`src/rtl/pdm_sample_interp.sv`:
```
// pdm_sample_interp: sample FIFO plus linear interpolator feeding a PDM modulator.
// Each buffered sample becomes the ramp target for one 2**LOG2_DIV clk period.
// pdm_din moves from the previous target to the new one by a constant signed
// delta per clk. If the FIFO is empty at a period boundary, the output holds
// its value and underrun pulses.
module pdm_sample_interp #(
    parameter int NBITS    = 16,
    parameter int LOG2_DIV = 8,
    parameter int LOG2_DEP = 2
) (
    input  logic                clk,
    input  logic                rst,
    input  logic [NBITS-1:0]    s_data,
    input  logic                s_valid,
    output logic                s_ready,
    output logic [NBITS-1:0]    pdm_din,
    output logic                sample_tick,
    output logic                underrun,
    output logic [LOG2_DEP:0]   level
);

    localparam int                  ACC_W      = NBITS + LOG2_DIV;
    localparam int                  DEPTH      = 2 ** LOG2_DEP;
    localparam logic [NBITS-1:0]    MID        = {1'b1, {(NBITS-1){1'b0}}};
    localparam logic [LOG2_DIV-1:0] CNT_LAST   = '1;
    localparam logic [LOG2_DIV-1:0] CNT_ONE    = LOG2_DIV'(1);
    localparam logic [LOG2_DEP:0]   LVL_FULL   = (LOG2_DEP+1)'(DEPTH);
    localparam logic [LOG2_DEP:0]   LVL_ONE    = (LOG2_DEP+1)'(1);
    localparam logic [LOG2_DEP-1:0] PTR_ONE    = LOG2_DEP'(1);

    logic [LOG2_DIV-1:0]      tick_cnt;
    logic                     boundary;

    logic [NBITS-1:0]         mem [DEPTH];
    logic [LOG2_DEP-1:0]      wr_ptr;
    logic [LOG2_DEP-1:0]      rd_ptr;
    logic [LOG2_DEP:0]        level_next;
    logic                     fifo_empty;
    logic                     push;
    logic                     pop;
    logic [NBITS-1:0]         head;

    logic [ACC_W-1:0]         acc;
    logic signed [NBITS:0]    delta;
    logic signed [ACC_W-1:0]  delta_ext;
    logic [NBITS-1:0]         target;

    // The FIFO status depends only on registered state, so s_ready has no path from s_valid.
    assign s_ready    = (level != LVL_FULL);
    assign fifo_empty = (level == '0);
    assign boundary   = (tick_cnt == CNT_LAST);
    assign push       = s_valid && s_ready;
    // The pop uses the registered level, so a sample pushed on a boundary clk is not visible to that boundary.
    assign pop        = boundary && !fifo_empty;
    assign head       = mem[rd_ptr];
    // Sign-extend the delta to the accumulator width. Unsigned modular addition then handles both directions.
    assign delta_ext  = ACC_W'(delta);

    // Free-running period counter. Its last value marks the sample-period boundary.
    // NOTE: clocked state uses non-blocking (<=) so that every register samples pre-edge values.
    always_ff @(posedge clk or posedge rst) begin
        if (rst) begin
            tick_cnt <= '0;
        end else begin
            tick_cnt <= tick_cnt + CNT_ONE;
        end
    end

    // Next FIFO occupancy. A simultaneous push and pop leaves the occupancy unchanged.
    // NOTE: the default assignment first keeps this block purely combinational (no latch).
    always_comb begin
        level_next = level;
        if (push && !pop) begin
            level_next = level + LVL_ONE;
        end else if (pop && !push) begin
            level_next = level - LVL_ONE;
        end
    end

    // FIFO storage array, write side only.
    // NOTE: the storage array is not reset; emptiness is tracked by level and the pointers alone.
    always_ff @(posedge clk) begin
        if (push) begin
            mem[wr_ptr] <= s_data;
        end
    end

    // FIFO pointers and occupancy. Reset discards any buffered samples.
    always_ff @(posedge clk or posedge rst) begin
        if (rst) begin
            wr_ptr <= '0;
            rd_ptr <= '0;
            level  <= '0;
        end else begin
            if (push) begin
                wr_ptr <= wr_ptr + PTR_ONE;
            end
            if (pop) begin
                rd_ptr <= rd_ptr + PTR_ONE;
            end
            level <= level_next;
        end
    end

    // Interpolator: ramp the accumulator by delta, then snap it exactly onto the target at each boundary.
    always_ff @(posedge clk or posedge rst) begin
        if (rst) begin
            acc    <= {MID, {LOG2_DIV{1'b0}}};
            delta  <= '0;
            target <= MID;
        end else if (boundary) begin
            acc <= {target, {LOG2_DIV{1'b0}}};
            if (pop) begin
                delta  <= $signed({1'b0, head}) - $signed({1'b0, target});
                target <= head;
            end else begin
                delta  <= '0;
            end
        end else begin
            acc <= acc + $unsigned(delta_ext);
        end
    end

    // Registered outputs: the integer part of acc, plus one-clk boundary and underrun pulses.
    always_ff @(posedge clk or posedge rst) begin
        if (rst) begin
            pdm_din     <= MID;
            sample_tick <= 1'b0;
            underrun    <= 1'b0;
        end else begin
            pdm_din     <= acc[ACC_W-1:LOG2_DIV];
            sample_tick <= boundary;
            underrun    <= boundary && fifo_empty;
        end
    end

endmodule
```
`config.mk`:
```
export PLATFORM = asap7
export DESIGN_NAME = pdm_sample_interp
export DESIGN_NICKNAME = d
export VERILOG_FILES = /design/src/rtl/pdm_sample_interp.sv
export SDC_FILE = /design/constraint.sdc
export NUM_CORES = 1
export LEC_CHECK = 0
export BUFFER_PORTS_ARGS = -buffer_cell BUFx2_ASAP7_75t_R
export CORE_ASPECT_RATIO = 0.5
export CORE_MARGIN = 1.2
export CORE_UTILIZATION = 31
export CORNER = WC
export CTS_CLUSTER_SIZE = 20
export DETAILED_ROUTE_END_ITERATION = 12
export PLACE_DENSITY_LB_ADDON = 0.15
export SETUP_SLACK_MARGIN = 15.0
export SLEW_MARGIN = 40
export SYNTH_ARGS = -nofsm -noshare
export SYNTH_HDL_FRONTEND = slang
export SYNTH_SLANG_ARGS = --single-unit
```
`constraint.sdc`:
```
# times in ps, capacitances in fF
create_clock -name clk -period 750 [get_ports clk]
set_clock_uncertainty 5 [all_clocks]
set_input_delay 37.5 -clock clk [delete_from_list [all_inputs] [get_ports clk]]
set_output_delay 37.5 -clock clk [all_outputs]
set_load 10 [all_outputs]
```
==> impl_results.md, run 1 <==
* Status: complete, no violations
* Area enclosed by the die boundary at 524 um^2
* Vertical die dimension at 16.8 um
* Largest family of logic cells by synthesized area: simple AND/OR/NAND/NOR gates
* NumNets Final at 1,104
* Clock sinks at 154
* Detail Route Antenna Nets at 0
* Average cell area after synthesis at between 0.1 and 0.15 um^2
* Final-report max-slew violation count at 0
* Core Footprint at 403 um^2
* Maximum number of pins on one net before global-route repair at 48
* Maximum fanout count along the critical path at 10
* DP Worst Slack at approximately 42 ps
* Total routing resource utilization after global routing at under 10%
* Clock-pin transition on the worst setup and hold timing paths at 20 ps
* Xor-xnor portion of the synthesized cell area at 9.60%
* Fraction of final layout cells with drive strength greater than 1 at a little under two fifths
* Worst reg-to-reg setup slack at 42 ps
* Total cell area at the placement stage at roughly 140 um^2
* Final number of hold-violating endpoints at 0
* Post-synthesis cell type count at between 40 and 50
* Min Tclk post-route at ~710 ps
* Vias in the first global route at 7,609
* Maximum VDD drop at 1.86 mV
* M3 Wirelength at roughly 1100 um
* PnR Total Power at around 0.00078 W
* Most common library cell in the layout ignoring fill and taps: AO21x1_ASAP7_75t_R
* Layout overhead on the synthesized area at 15.0%
* Inserted Clock Buffers at 17
* Leak Pwr at 1740 nW
* Combined area of all synthesized cells at 129 um^2
* Number of buffers added for setup after CTS at 0
* CP Class: flop to flop
* Commonest cells after routing, fill and taps aside: AO21x1_ASAP7_75t_R, NOR2x1_ASAP7_75t_R, DFFASRHQNx1_ASAP7_75t_R, TIEHIx1_ASAP7_75t_R, BUFx2_ASAP7_75t_R
* Register area share after synthesis at approximately two fifths
* Startpoint of the most critical register-to-register path: rd_ptr[1]
* First-pass GRT wire length at 4030 um
* Final HPWL from detailed placement at 1860 um
* Required time reported for the critical path endpoint at around 820 ps
* Count of antenna diodes in the layout at 0
* Setup Total Neg Slack at 0 ps
* Initial standard-cell utilization of the core at 31.9%
* Worst-Margin Slew at 177 ps
* Relative slew margins at 44.5%
* Core Rows at 52
* Final Cycle Share at 94.4%
* Wire length per cell after detailed routing at 2.10 um
* Critical path endpoint category: flop
* Crit start category: flop
* Global route total overflow at 0
* Setup repair after global routing missed its margin: no
* Longest Clk Path Bufs at 2
* Master cell of the clock root buffer: BUFx8_ASAP7_75t_R
* # IOs at 41
* Yosys synthesis warning count at 1
* Via count of the routed design at 8,352
* Cell count after synthesis at 930
* Die width at 31.2 um
* First-iteration detailed-routing DRC count at 178
* DRC violations left at 0
* Worst Slack Setup Final at 42.3 ps
* Max capacitance violation total at 0
* H-tree depth at 4
* Classification of the worst-slack hold path: primary input to flop
* IO Port Bufs at 40
* Post-synthesis register bit count at 154
* CTS tree: built
* Combined area of the multi-input logic cells at slightly below 70 um^2
* Share of synthesized cell area in full adder, half adder and majority cells at under 10%
* Filler cell count in the final layout at 1,956
* Max frequency at 1410 MHz
* First-pass detailed-route iteration total at 4
* Placer congestion estimate at 0.555
* Number of endpoints failing setup at the final stage at 0
* Post-synthesis share of cell area spent on and, or, nand and nor gates at between 20% and 30%
* Length of routed M4 wiring at 125 um
* Via-per-instance ratio at 6.81
* Clock insertion delay at the later pin of the skew report at 118 ps
* Cells on worst reg2reg path at 12
* First element of the critical path: rd_ptr[1]
* Routed wire length at 2570 um
* Final design area excluding fillers at 148 um^2
* Worst reg2reg endpoint: delta[10]
* WP data arrival at 780 ps
* WL M2 at 1260 um
* Power density over cell area at 5290 mW/mm^2
* CP endpoint: delta[10]
* Compound-gate portion of the synthesized area at about a fifth
* Register Area at 52.8 um^2
stage by stage:
step | hold slack, ps | instances | util, %
global route | 3.78 | 1226 | 36.7
global placement | 76.8 | 1156 | 33.9
finish | 6.05 | 1226 | 36.7
floorplan | 45.2 | 1019 | -
CTS | 3.57 | 1223 | 36.5
detailed placement | 77.1 | 1156 | 33.9
cell families after synthesis:
kind of cell	count (synthesis)
simple gates	299
compound gates	235
other cells	1
fa+ha+maj	25
flops	154
xor+xnor	77
buf+inv	139
metal layers:
metal  track usage, %  vias to the layer above  part of all wire, %
M1                  -                     3299                    -
M2               16.0                     4734                   49
M3               10.6                      267                   44
M4               1.50                       52                  4.9
M5               1.67                        0                  2.3
M6                  0                        0                    0
M7                  0                        -                    0
Yosys cell counts:
cell | instances | share of area, %
AO32x1_ASAP7_75t_R | 5 | 0.45
TIEHIx1_ASAP7_75t_R | 1 | 0.034
AO22x1_ASAP7_75t_R | 2 | 0.20
INVx2_ASAP7_75t_R | 2 | 0.091
AND4x1_ASAP7_75t_R | 9 | 0.71
XNOR2x2_ASAP7_75t_R | 42 | 5.2
INVx1_ASAP7_75t_R | 86 | 2.9
AO21x2_ASAP7_75t_R | 1 | 0.079
AND3x1_ASAP7_75t_R | 14 | 0.95
BUFx2_ASAP7_75t_R | 45 | 2.6
AO21x1_ASAP7_75t_R | 95 | 6.5
OAI21x1_ASAP7_75t_R | 20 | 1.8
DFFASRHQNx1_ASAP7_75t_R | 90 | 27
DFFHQNx1_ASAP7_75t_R | 64 | 15
OA33x2_ASAP7_75t_R | 1 | 0.11
AO221x1_ASAP7_75t_R | 1 | 0.11
OR4x1_ASAP7_75t_R | 5 | 0.40
MAJx2_ASAP7_75t_R | 22 | 2.2
BUFx4f_ASAP7_75t_R | 1 | 0.091
FAx1_ASAP7_75t_R | 3 | 0.48
XOR2x2_ASAP7_75t_R | 35 | 4.4
OR2x2_ASAP7_75t_R | 33 | 2.2
BUFx3_ASAP7_75t_R | 2 | 0.14
AO31x2_ASAP7_75t_R | 4 | 0.73
OA21x2_ASAP7_75t_R | 52 | 4.1
OA211x2_ASAP7_75t_R | 32 | 2.9
OR5x1_ASAP7_75t_R | 3 | 0.27
OA22x2_ASAP7_75t_R | 5 | 0.57
OA222x2_ASAP7_75t_R | 1 | 0.14
AND2x2_ASAP7_75t_R | 38 | 2.6
AO211x2_ASAP7_75t_R | 2 | 0.36
AOI22x1_ASAP7_75t_R | 1 | 0.11
NOR2x1_ASAP7_75t_R | 91 | 6.2
OR3x1_ASAP7_75t_R | 41 | 2.8
AOI21x1_ASAP7_75t_R | 4 | 0.36
NAND2x1_ASAP7_75t_R | 61 | 4.2
OA31x2_ASAP7_75t_R | 3 | 0.51
OAI22x1_ASAP7_75t_R | 6 | 0.68
AND5x1_ASAP7_75t_R | 2 | 0.18
BUFx6f_ASAP7_75t_R | 3 | 0.34
NOR3x1_ASAP7_75t_R | 2 | 0.25
state kept, by name, summed over array words and instances, names as in the netlist:
name         count
sample_tick      1
acc             24
delta           17
wr_ptr           2
underrun         1
target          16
level            3
rd_ptr           2
pdm_din         16
tick_cnt         8
mem             64
critical path, cell delays in order (launching register included):
cell                     delay, ps
DFFASRHQNx1_ASAP7_75t_R        139
NAND2x1_ASAP7_75t_R             24
OA211x2_ASAP7_75t_R             60
OR3x1_ASAP7_75t_R               54
FAx1_ASAP7_75t_R                65
NAND2x1_ASAP7_75t_R             25
OA21x2_ASAP7_75t_R              32
OA21x2_ASAP7_75t_R              38
OA21x2_ASAP7_75t_R              40
AO21x1_ASAP7_75t_R              44
AO21x1_ASAP7_75t_R              52
XOR2x2_ASAP7_75t_R              57
AO31x2_ASAP7_75t_R              30
worst min-delay path by stage:
| stage | slack [ps] | start | endpoint | depth (start not counted) |
|---|---|---|---|---|
| floorplan | 45 | s_data[0] | mem[3][0] | 1 |
| global placement | 77 | acc[23] | pdm_din[15] | 1 |
| detailed placement | 77 | acc[23] | pdm_din[15] | 1 |
| CTS | 4 | s_data[14] | mem[3][14] | 4 |
| global route | 4 | s_data[14] | mem[3][14] | 4 |
| finish | 6 | s_data[14] | mem[3][14] | 4 |
layout make-up:
cell class | instances | area share, %
inverters | 88 | 2.66
clock inverters | 10 | 1.06
clock buffers | 22 | 4.36
flip-flops and latches | 154 | 35.7
multi-input cells | 636 | 45.9
tie cells | 90 | 2.66
well taps | 131 | 2.58
repair buffers | 95 | 5.06
repair_timing:
action	4_1_cts	5_1_grt
endpoints found under the hold margin	110	15
hold buffers	35	1
endpoints found under the setup margin	0	1
gates resized for setup	0	1
where the power goes:
part	total [W]	switching (W)	internal, W
clock network	0.000239	0.0000886	0.000150
registers	0.000262	0.0000353	0.000227
logic	0.000282	0.000139	0.000141
total	0.000783	0.000263	0.000518
No activity file was read; power rests on OpenSTA's default activity.
==> run 2: changes to the inputs <==
--- a/config.mk
+++ b/config.mk
@@ -12,7 +12,7 @@
 export CORNER = WC
 export CTS_CLUSTER_SIZE = 20
 export DETAILED_ROUTE_END_ITERATION = 12
-export PLACE_DENSITY_LB_ADDON = 0.15
+export PLACE_DENSITY = 0.6
 export SETUP_SLACK_MARGIN = 15.0
 export SLEW_MARGIN = 40
 export SYNTH_ARGS = -nofsm -noshare
==> run 2 against run 1 <==
Cell area about the same. Fmax grew 1.0%. Core utilization about the same. Largest power group unchanged.
==> impl_results.md, run 2 (same netlist as run 1, synthesis figures left out) <==
* First-iteration detailed-routing DRC count at 174 (was 178)
* Largest stage delay on the critical path at 119 ps (was 139 ps)
* Internal power at 0.000512 W (was 0.000518 W)
* Total routing resource utilization after global routing at 5.63% (was 6.04%)
* Commonest cells after routing, fill and taps aside: AO21x1_ASAP7_75t_R, NOR2x1_ASAP7_75t_R, DFFASRHQNx1_ASAP7_75t_R, TIEHIx1_ASAP7_75t_R, BUFx2_ASAP7_75t_R (unchanged)
* Min Tclk post-route at 701 ps (was 708 ps)
* Status: complete, no violations (unchanged)
* Setup repair after global routing missed its margin: no (unchanged)
* Worst reg2reg endpoint: delta[10] (unchanged)
* Via count of the routed design at 8,402 (was 8,352)
* DP Worst Slack at 11.1 ps (was 41.6 ps)
* Relative contribution of the clock network to total power at 30.0% (was 30.5%)
* Power density over cell area at 5230 mW/mm^2 (was 5290 mW/mm^2)
* Fraction of power consumed by combinational cells at 36.1% (was 36.0%)
* Inserted Clock Buffers at 17 (unchanged)
* NumNets Final at 1,107 (was 1,104)
* Final core utilization at 36.6% (was 36.7%)
* Classification of the worst-slack hold path: primary input to async pin (was primary input to flop)
* Layout overhead on the synthesized area at 14.9% (was 15.0%)
* Setup Total Neg Slack at 0 ps (unchanged)
* Share of total power in sequential cells at 33.9% (was 33.5%)
* Vias in the first global route at 7,816 (was 7,609)
* Leak Pwr at 1750 nW (was 1740 nW)
* Final-report max-slew violation count at 0 (unchanged)
* Area enclosed by the die boundary at 524 um^2 (unchanged)
* Most congested layer reported by global routing: M2 (unchanged)
* Core Footprint at 403 um^2 (unchanged)
* Maximum VDD drop at 2.49 mV (was 1.86 mV)
* Final HPWL from detailed placement at 1730 um (was 1860 um)
* WP data arrival at 773 ps (was 780 ps)
* Final design area excluding fillers at 148 um^2 (about the same)
* Critical path endpoint category: flop (unchanged)
* Total cell area at the placement stage at 137 um^2 (about the same)
* Worst-Margin Slew at 170 ps (was 177 ps)
* Longest Clk Path Bufs at 2 (unchanged)
* Max frequency at 1430 MHz (was 1410 MHz)
* Clock insertion delay at the later pin of the skew report at 114 ps (was 118 ps)
* Max capacitance violation total at 0 (unchanged)
* Number of endpoints failing setup at the final stage at 0 (unchanged)
* Wire length per cell after detailed routing at 1.93 um (was 2.10 um)
* Worst path most repeated cell: OA21x2_ASAP7_75t_R (unchanged)
* Crit path max-delay cell type: DFFASRHQNx1_ASAP7_75t_R (unchanged)
* Cells along the critical path: INVx2, OA211x2, OR3x1, FAx1, NAND2x1, OA21x2, OA21x2, OA21x2, AO21x1, AO21x1, XOR2x2, AO31x2 (was NAND2x1, OA211x2, OR3x1, FAx1, NAND2x1, OA21x2, OA21x2, OA21x2, AO21x1, AO21x1, XOR2x2, AO31x2)
* Most common library cell in the layout ignoring fill and taps: AO21x1_ASAP7_75t_R (unchanged)
* Routing usage on M2 at 13.8% (was 16.0%)
* Crit start category: flop (unchanged)
* Final Cycle Share at 93.4% (was 94.4%)
* Via-per-instance ratio at 6.84 (was 6.81)
* # IOs at 41 (unchanged)
* M4 usage in global routing at 1.16% (was 1.50%)
* CP Class: flop to flop (unchanged)
* Clock sinks at 154 (unchanged)
* Required time reported for the critical path endpoint at 822 ps (about the same)
* Net switching fraction of the power at 33.6% (about the same)
* Maximum number of pins on one net before global-route repair at 43 (was 48)
* Detail Route Antenna Nets at 0 (unchanged)
* Worst Slack Setup Final at 49.3 ps (was 42.3 ps)
* Clock-pin transition on the worst setup and hold timing paths at 20 ps (about the same)
* Relative slew margins at 46.9% (was 44.5%)
* Biggest register: mem (unchanged)
* Global route total overflow at 0 (unchanged)
* Max FFs per register at 64 (unchanged)
* Routed wire length at 2370 um (was 2570 um)
* Vertical die dimension at 16.8 um (unchanged)
* Count of antenna diodes in the layout at 0 (unchanged)
* DRC violations left at 0 (unchanged)
* Core Rows at 52 (unchanged)
* Initial standard-cell utilization of the core at 31.9% (unchanged)
* Cells on worst reg2reg path at 12 (unchanged)
* Global Route M3 Usage at 11.1% (was 10.6%)
* Power dissipated by switching net loads at 0.000260 W (was 0.000263 W)
* Die width at 31.2 um (unchanged)
* Top Registers: mem x64, acc x24, delta x17 (unchanged)
* First-pass GRT wire length at 3870 um (was 4030 um)
* Master cell of the clock root buffer: BUFx8_ASAP7_75t_R (unchanged)
* Worst reg-to-reg setup slack at 49 ps (was 42 ps)
* H-tree depth at 4 (unchanged)
* Startpoint of the most critical register-to-register path: rd_ptr[0] (was rd_ptr[1])
* Maximum fanout count along the critical path at 7 (was 10)
* Final number of hold-violating endpoints at 0 (unchanged)
* Placer congestion estimate at 0.546 (was 0.555)
* Fraction of final layout cells with drive strength greater than 1 at 36.9% (was 36.7%)
* First-pass detailed-route iteration total at 4 (unchanged)
* CTS tree: built (unchanged)
* IO Port Bufs at 40 (unchanged)
-- run 2: metrics by stage --
| step | std cells | hold WS [ps] | power, W |
|---|---|---|---|
| 3_5_place_dp | 1157 | 55.2 | 0.000543 |
| 5_1_grt | 1229 | 4.09 | 0.000802 |
| 3_3_place_gp | 1155 | 75.3 | 0.000539 |
| 2_1_floorplan | 1019 | 45.2 | 0.000513 |
| 6_report | 1229 | 9.75 | 0.000773 |
| 4_1_cts | 1225 | 5.91 | 0.000777 |
-- run 2: timing repair --
action	4_1_cts	5_1_grt
setup endpoints to repair	3	2
setup buffers	0	4
gates resized for setup	1	0
hold buffers	36	0
pin swaps	0	0
hold endpoints to repair	97	0
-- run 2: worst max path at each step --
stage,start,endpoint,cells past startpoint,slack (ps)
2_1_floorplan,tick_cnt[0],level[2],11,39
3_3_place_gp,rd_ptr[1],delta[10],10,25
3_5_place_dp,rd_ptr[1],delta[15],10,11
4_1_cts,rd_ptr[0],delta[10],12,31
5_1_grt,rd_ptr[0],delta[10],12,35
6_report,rd_ptr[0],delta[10],12,49
-- run 2: power groups by stage --
| stage | logic (W) | clock network (W) | registers [W] |
|---|---|---|---|
| after floorplan | 0.000251 | 0 | 0.000262 |
| after global placement | 0.000273 | 0 | 0.000266 |
| after detailed placement | 0.000277 | 0 | 0.000266 |
| after CTS | 0.000280 | 0.000235 | 0.000262 |
| after global routing | 0.000295 | 0.000242 | 0.000265 |
| final | 0.000279 | 0.000232 | 0.000262 |
-- run 2: cell type report --
| type | count | area, um^2 |
|---|---|---|
| Tap cell | 131 | 3.82 |
| Sequential cell | 154 | 52.8 |
| Timing Repair Buffer | 98 | 7.80 |
| Fill cell | 1843 | 256 |
| Inverter | 88 | 3.94 |
| Multi-Input combinational cell | 636 | 67.9 |
| Clock buffer | 21 | 6.12 |
| Clock inverter | 11 | 1.50 |
| Tie cell | 90 | 3.94 |
-- run 2: metal layers --
metal | wire [um] | vias up
M7 | 0 | -
M5 | 58 | 0
M1 | - | 3305
M2 | 1060 | 4724
M6 | 0 | 0
M4 | 126 | 59
M3 | 1130 | 314
-- run 2: worst max-delay path, delay by kind of cell (launching register included) --
kind / cells / cell delay [ps]
AND/OR/NAND/NOR: 2 / 78
XOR/XNOR: 1 / 58
adder cells (fa/ha/maj): 1 / 64
flip-flops: 1 / 119
buffers and inverters: 1 / 34
AO/OA/AOI/OAI: 7 / 303
==> run 3: changes to the inputs <==
--- a/config.mk
+++ b/config.mk
@@ -5,6 +5,7 @@
 export SDC_FILE = /design/constraint.sdc
 export NUM_CORES = 1
 export LEC_CHECK = 0
+export ABC_AREA = 1
 export BUFFER_PORTS_ARGS = -buffer_cell BUFx2_ASAP7_75t_R
 export CORE_ASPECT_RATIO = 0.5
 export CORE_MARGIN = 1.2
==> run 3 against run 2 <==
Clock power shrank 4%. Worst hold slack lost 3.7 ps. Sequential share of layout area shrank 4.1 points. Fmax grew 5.7%. Cell area grew 13%. Largest power group unchanged. Highest routed layer unchanged.
==> impl_results.md, run 3 <==
* Routed wire length at 2790 um (was 2370 um)
* Synth top cells by count: NOR2x1_ASAP7_75t_R, INVx1_ASAP7_75t_R, OAI21x1_ASAP7_75t_R (was AO21x1_ASAP7_75t_R, NOR2x1_ASAP7_75t_R, DFFASRHQNx1_ASAP7_75t_R)
* Power density over cell area at 4940 mW/mm^2 (was 5230 mW/mm^2)
* Largest stage delay on the critical path at 128 ps (was 119 ps)
* Length of routed M4 wiring at 136 um (was 126 um)
* Cells on worst reg2reg path at 15 (was 12)
* Startpoint of the most critical register-to-register path: rd_ptr[1] (was rd_ptr[0])
* Final number of hold-violating endpoints at 0 (unchanged)
* Final-report max-slew violation count at 0 (unchanged)
* First-iteration detailed-routing DRC count at 152 (was 174)
* Prevailing post-synth register cell: DFFASRHQNx1_ASAP7_75t_R (unchanged)
* Post-synthesis register bit count at 154 (unchanged)
* Max frequency at 1510 MHz (was 1430 MHz)
* Worst reg-to-reg setup slack at 87 ps (was 49 ps)
* CP Class: flop to flop (unchanged)
* Post-synthesis async set-or-reset flop share at 58.4% (unchanged)
* Worst path most repeated cell: NAND2x1_ASAP7_75t_R (was OA21x2_ASAP7_75t_R)
* Register area share after synthesis at 35.3% (was 41.0%)
* Fraction of final layout cells with drive strength greater than 1 at 21.5% (was 36.9%)
* Yosys synthesis warning count at 1 (unchanged)
* Instance count on the critical path at 15 (was 12)
* Classification of the worst-slack hold path: primary input to async pin (unchanged)
* Critical path endpoint category: flop (unchanged)
* Worst reg2reg endpoint: delta[14] (was delta[10])
* Vias in the first global route at 8,740 (was 7,816)
* Final Cycle Share at 88.4% (was 93.4%)
* First-pass detailed-route iteration total at 4 (unchanged)
* Critical path buffers and inverters at 4 (was 1)
* Crit start category: flop (unchanged)
* Most common library cell in the layout ignoring fill and taps: NOR2x1_ASAP7_75t_R (was AO21x1_ASAP7_75t_R)
* Cell taking the most area after synthesis: DFFASRHQNx1_ASAP7_75t_R (unchanged)
* Biggest register: mem (unchanged)
* Clock-pin transition on the worst setup and hold timing paths at 19 ps (was 20 ps)
* Top Registers: mem x64, acc x24, delta x17 (unchanged)
* Master cell of the clock root buffer: BUFx8_ASAP7_75t_R (unchanged)
* Layout overhead on the synthesized area at 11.6% (was 14.9%)
* DRC violations left at 0 (unchanged)
* Cells along the critical path: BUFx5, BUFx16f, BUFx16f, NAND2x1, INVx1, NOR2x1, OAI21x1, NAND2x1, NOR2x1, NAND2x1, NOR2x1, NAND2x1, NAND2x1, AND2x2, OAI21x1 (was INVx2, OA211x2, OR3x1, FAx1, NAND2x1, OA21x2, OA21x2, OA21x2, AO21x1, AO21x1, XOR2x2, AO31x2)
* Commonest cells after routing, fill and taps aside: NOR2x1_ASAP7_75t_R, INVx1_ASAP7_75t_R, OAI21x1_ASAP7_75t_R (was AO21x1_ASAP7_75t_R, NOR2x1_ASAP7_75t_R, DFFASRHQNx1_ASAP7_75t_R, TIEHIx1_ASAP7_75t_R, BUFx2_ASAP7_75t_R)
* Worst-Margin Slew at 179 ps (was 170 ps)
* Core Rows at 56 (was 52)
* Max capacitance violation total at 0 (unchanged)
* Wire length per cell after detailed routing at 1.87 um (was 1.93 um)
* Cell count after synthesis at 1,180 (was 930)
* WP data arrival at 735 ps (was 773 ps)
* Final HPWL from detailed placement at 2150 um (was 1730 um)
* H-tree depth at 4 (unchanged)
* Average cell area after synthesis at 0.127 um^2 (was 0.138 um^2)
* Max FFs per register at 64 (unchanged)
* Clock insertion delay at the later pin of the skew report at 116 ps (was 114 ps)
* Via count of the routed design at 9,502 (was 8,402)
* NumNets Final at 1,360 (was 1,107)
* Required time reported for the critical path endpoint at 822 ps (about the same)
* Area fraction of the dominant cell type after synthesis at 22.8% (was 26.5%)
* IO Port Bufs at 40 (unchanged)
* Setup repair after global routing missed its margin: no (unchanged)
* Initial standard-cell utilization of the core at 31.9% (about the same)
* Crit path max-delay cell type: DFFASRHQNx1_ASAP7_75t_R (unchanged)
* WL M2 at 1330 um (was 1060 um)
* Post-Layout Cell Count at 1,492 (was 1,229)
* Cell with the most instances after synthesis: NOR2x1_ASAP7_75t_R (was AO21x1_ASAP7_75t_R)
* Min Tclk post-route at 663 ps (was 701 ps)
* Total routing resource utilization after global routing at 5.91% (was 5.63%)
* # IOs at 41 (unchanged)
* Status: complete, no violations (unchanged)
* Combined area of all synthesized cells at 149 um^2 (was 129 um^2)
* Number of buffers added for setup after CTS at 0 (unchanged)
* Core Footprint at 469 um^2 (was 403 um^2)
* Filler cell count in the final layout at 2,298 (was 1,843)
* Maximum VDD drop at 1.66 mV (was 2.49 mV)
* Setup Total Neg Slack at 0 ps (unchanged)
* Inserted Clock Buffers at 17 (unchanged)
* Maximum number of pins on one net before global-route repair at 50 (was 43)
* Longest Clk Path Bufs at 2 (unchanged)
* Clock sinks at 154 (unchanged)
* Maximum fanout count along the critical path at 24 (was 7)
* Category of cells accounting for the largest share of critical-path delay: simple AND/OR/NAND/NOR gates (was compound AO/OA/AOI/OAI gates)
* Leak Pwr at 1920 nW (was 1750 nW)
* Relative slew margins at 44.0% (was 46.9%)
* Count of antenna diodes in the layout at 0 (unchanged)
* Dominant cells by area after synthesis: DFFASRHQNx1_ASAP7_75t_R, DFFHQNx1_ASAP7_75t_R, NOR2x1_ASAP7_75t_R (was DFFASRHQNx1_ASAP7_75t_R, DFFHQNx1_ASAP7_75t_R, AO21x1_ASAP7_75t_R)
* M3 Wirelength at 1260 um (was 1130 um)
* Number of endpoints failing setup at the final stage at 0 (unchanged)
* Detail Route Antenna Nets at 0 (unchanged)
* Area enclosed by the die boundary at 600 um^2 (was 524 um^2)
* Via-per-instance ratio at 6.37 (was 6.84)
* Die width at 33.4 um (was 31.2 um)
* Post-synthesis cell type count at 38 (was 41)
* CTS tree: built (unchanged)
* DP Cell Count at 1,418 (was 1,157)
* Global route total overflow at 0 (unchanged)
* Vertical die dimension at 17.9 um (was 16.8 um)
* First-pass GRT wire length at 4520 um (was 3870 um)
* Placer congestion estimate at 0.583 (was 0.546)
-- run 3: cell families after synthesis --
| kind of cell | after synthesis | synth area share, % |
|---|---|---|
| AOI/OAI and AO/OA | 335 | 24.3 |
| other | 1 | 0.0293 |
| buffers and inverters | 236 | 9.50 |
| and+or+nand+nor | 386 | 23.6 |
| xor gates and xnor gates | 59 | 6.33 |
| DFF | 154 | 35.3 |
| adders and majority gates | 9 | 0.937 |
-- run 3: worst max path at each step --
stage | start | endpoint
floorplan | level[1] | level[2]
global placement | tick_cnt[0] | acc[5]
detailed placement | rd_ptr[1] | delta[14]
CTS | rd_ptr[1] | delta[13]
global route | rd_ptr[1] | delta[13]
finish | rd_ptr[1] | delta[14]
-- run 3: power by group --
part | switching (W) | internal [W]
clock network | 0.0000885 | 0.000134
registers | 0.0000346 | 0.000224
logic | 0.000200 | 0.000140
total | 0.000323 | 0.000498
-- run 3: repair_timing --
| action | in CTS | in global routing |
|---|---|---|
| endpoints found under the hold margin | 116 | 0 |
| hold buffers | 38 | 0 |
| gates resized for setup | 0 | 0 |
-- run 3: cell type report --
cell class / instances / area (um^2) / share of cell area (%)
tap: 141 / 4.11 / 2.47
clock buffer: 20 / 5.73 / 3.44
tie: 90 / 3.94 / 2.36
multi-input combinational: 789 / 82.4 / 49.4
sequential: 154 / 52.8 / 31.6
inverter: 191 / 8.70 / 5.22
clock inverter: 12 / 1.12 / 0.673
timing repair buffer: 95 / 8.02 / 4.81
-- run 3: metal layers --
metal	vias up	GRT usage [%]	share of wire (%)
M1	3910	-	-
M2	5246	15.4	48
M3	285	10.8	45
M4	61	1.44	4.9
M5	0	1.36	2.2
M6	0	0	0
M7	-	0	0
-- run 3: through the flow --
step / utilization [%] / total power (W) / hold WS [ps] / worst slack, ps / cell area, um^2
floorplan: - / 0.000566 / 45.2 / 142 / 153
global placement: 33.2 / 0.000602 / 73.8 / 96.7 / 156
detailed placement: 33.4 / 0.000603 / 54.2 / 107 / 156
CTS: 35.4 / 0.000829 / 1.88 / 96.9 / 166
global route: 35.6 / 0.000860 / 2.80 / 62.4 / 167
finish: 35.6 / 0.000823 / 6.02 / 87.3 / 167
-- run 3: worst register-to-register path, stage by stage, from the launching register on --
cell and delay [ps]:
DFFASRHQNx1_ASAP7_75t_R 128, BUFx5_ASAP7_75t_R 66, BUFx16f_ASAP7_75t_R 41, BUFx16f_ASAP7_75t_R 52, NAND2x1_ASAP7_75t_R 42, INVx1_ASAP7_75t_R 21, NOR2x1_ASAP7_75t_R 27, OAI21x1_ASAP7_75t_R 27
NAND2x1_ASAP7_75t_R 37, NOR2x1_ASAP7_75t_R 31, NAND2x1_ASAP7_75t_R 31, NOR2x1_ASAP7_75t_R 23, NAND2x1_ASAP7_75t_R 21, NAND2x1_ASAP7_75t_R 21, AND2x2_ASAP7_75t_R 34, OAI21x1_ASAP7_75t_R 17
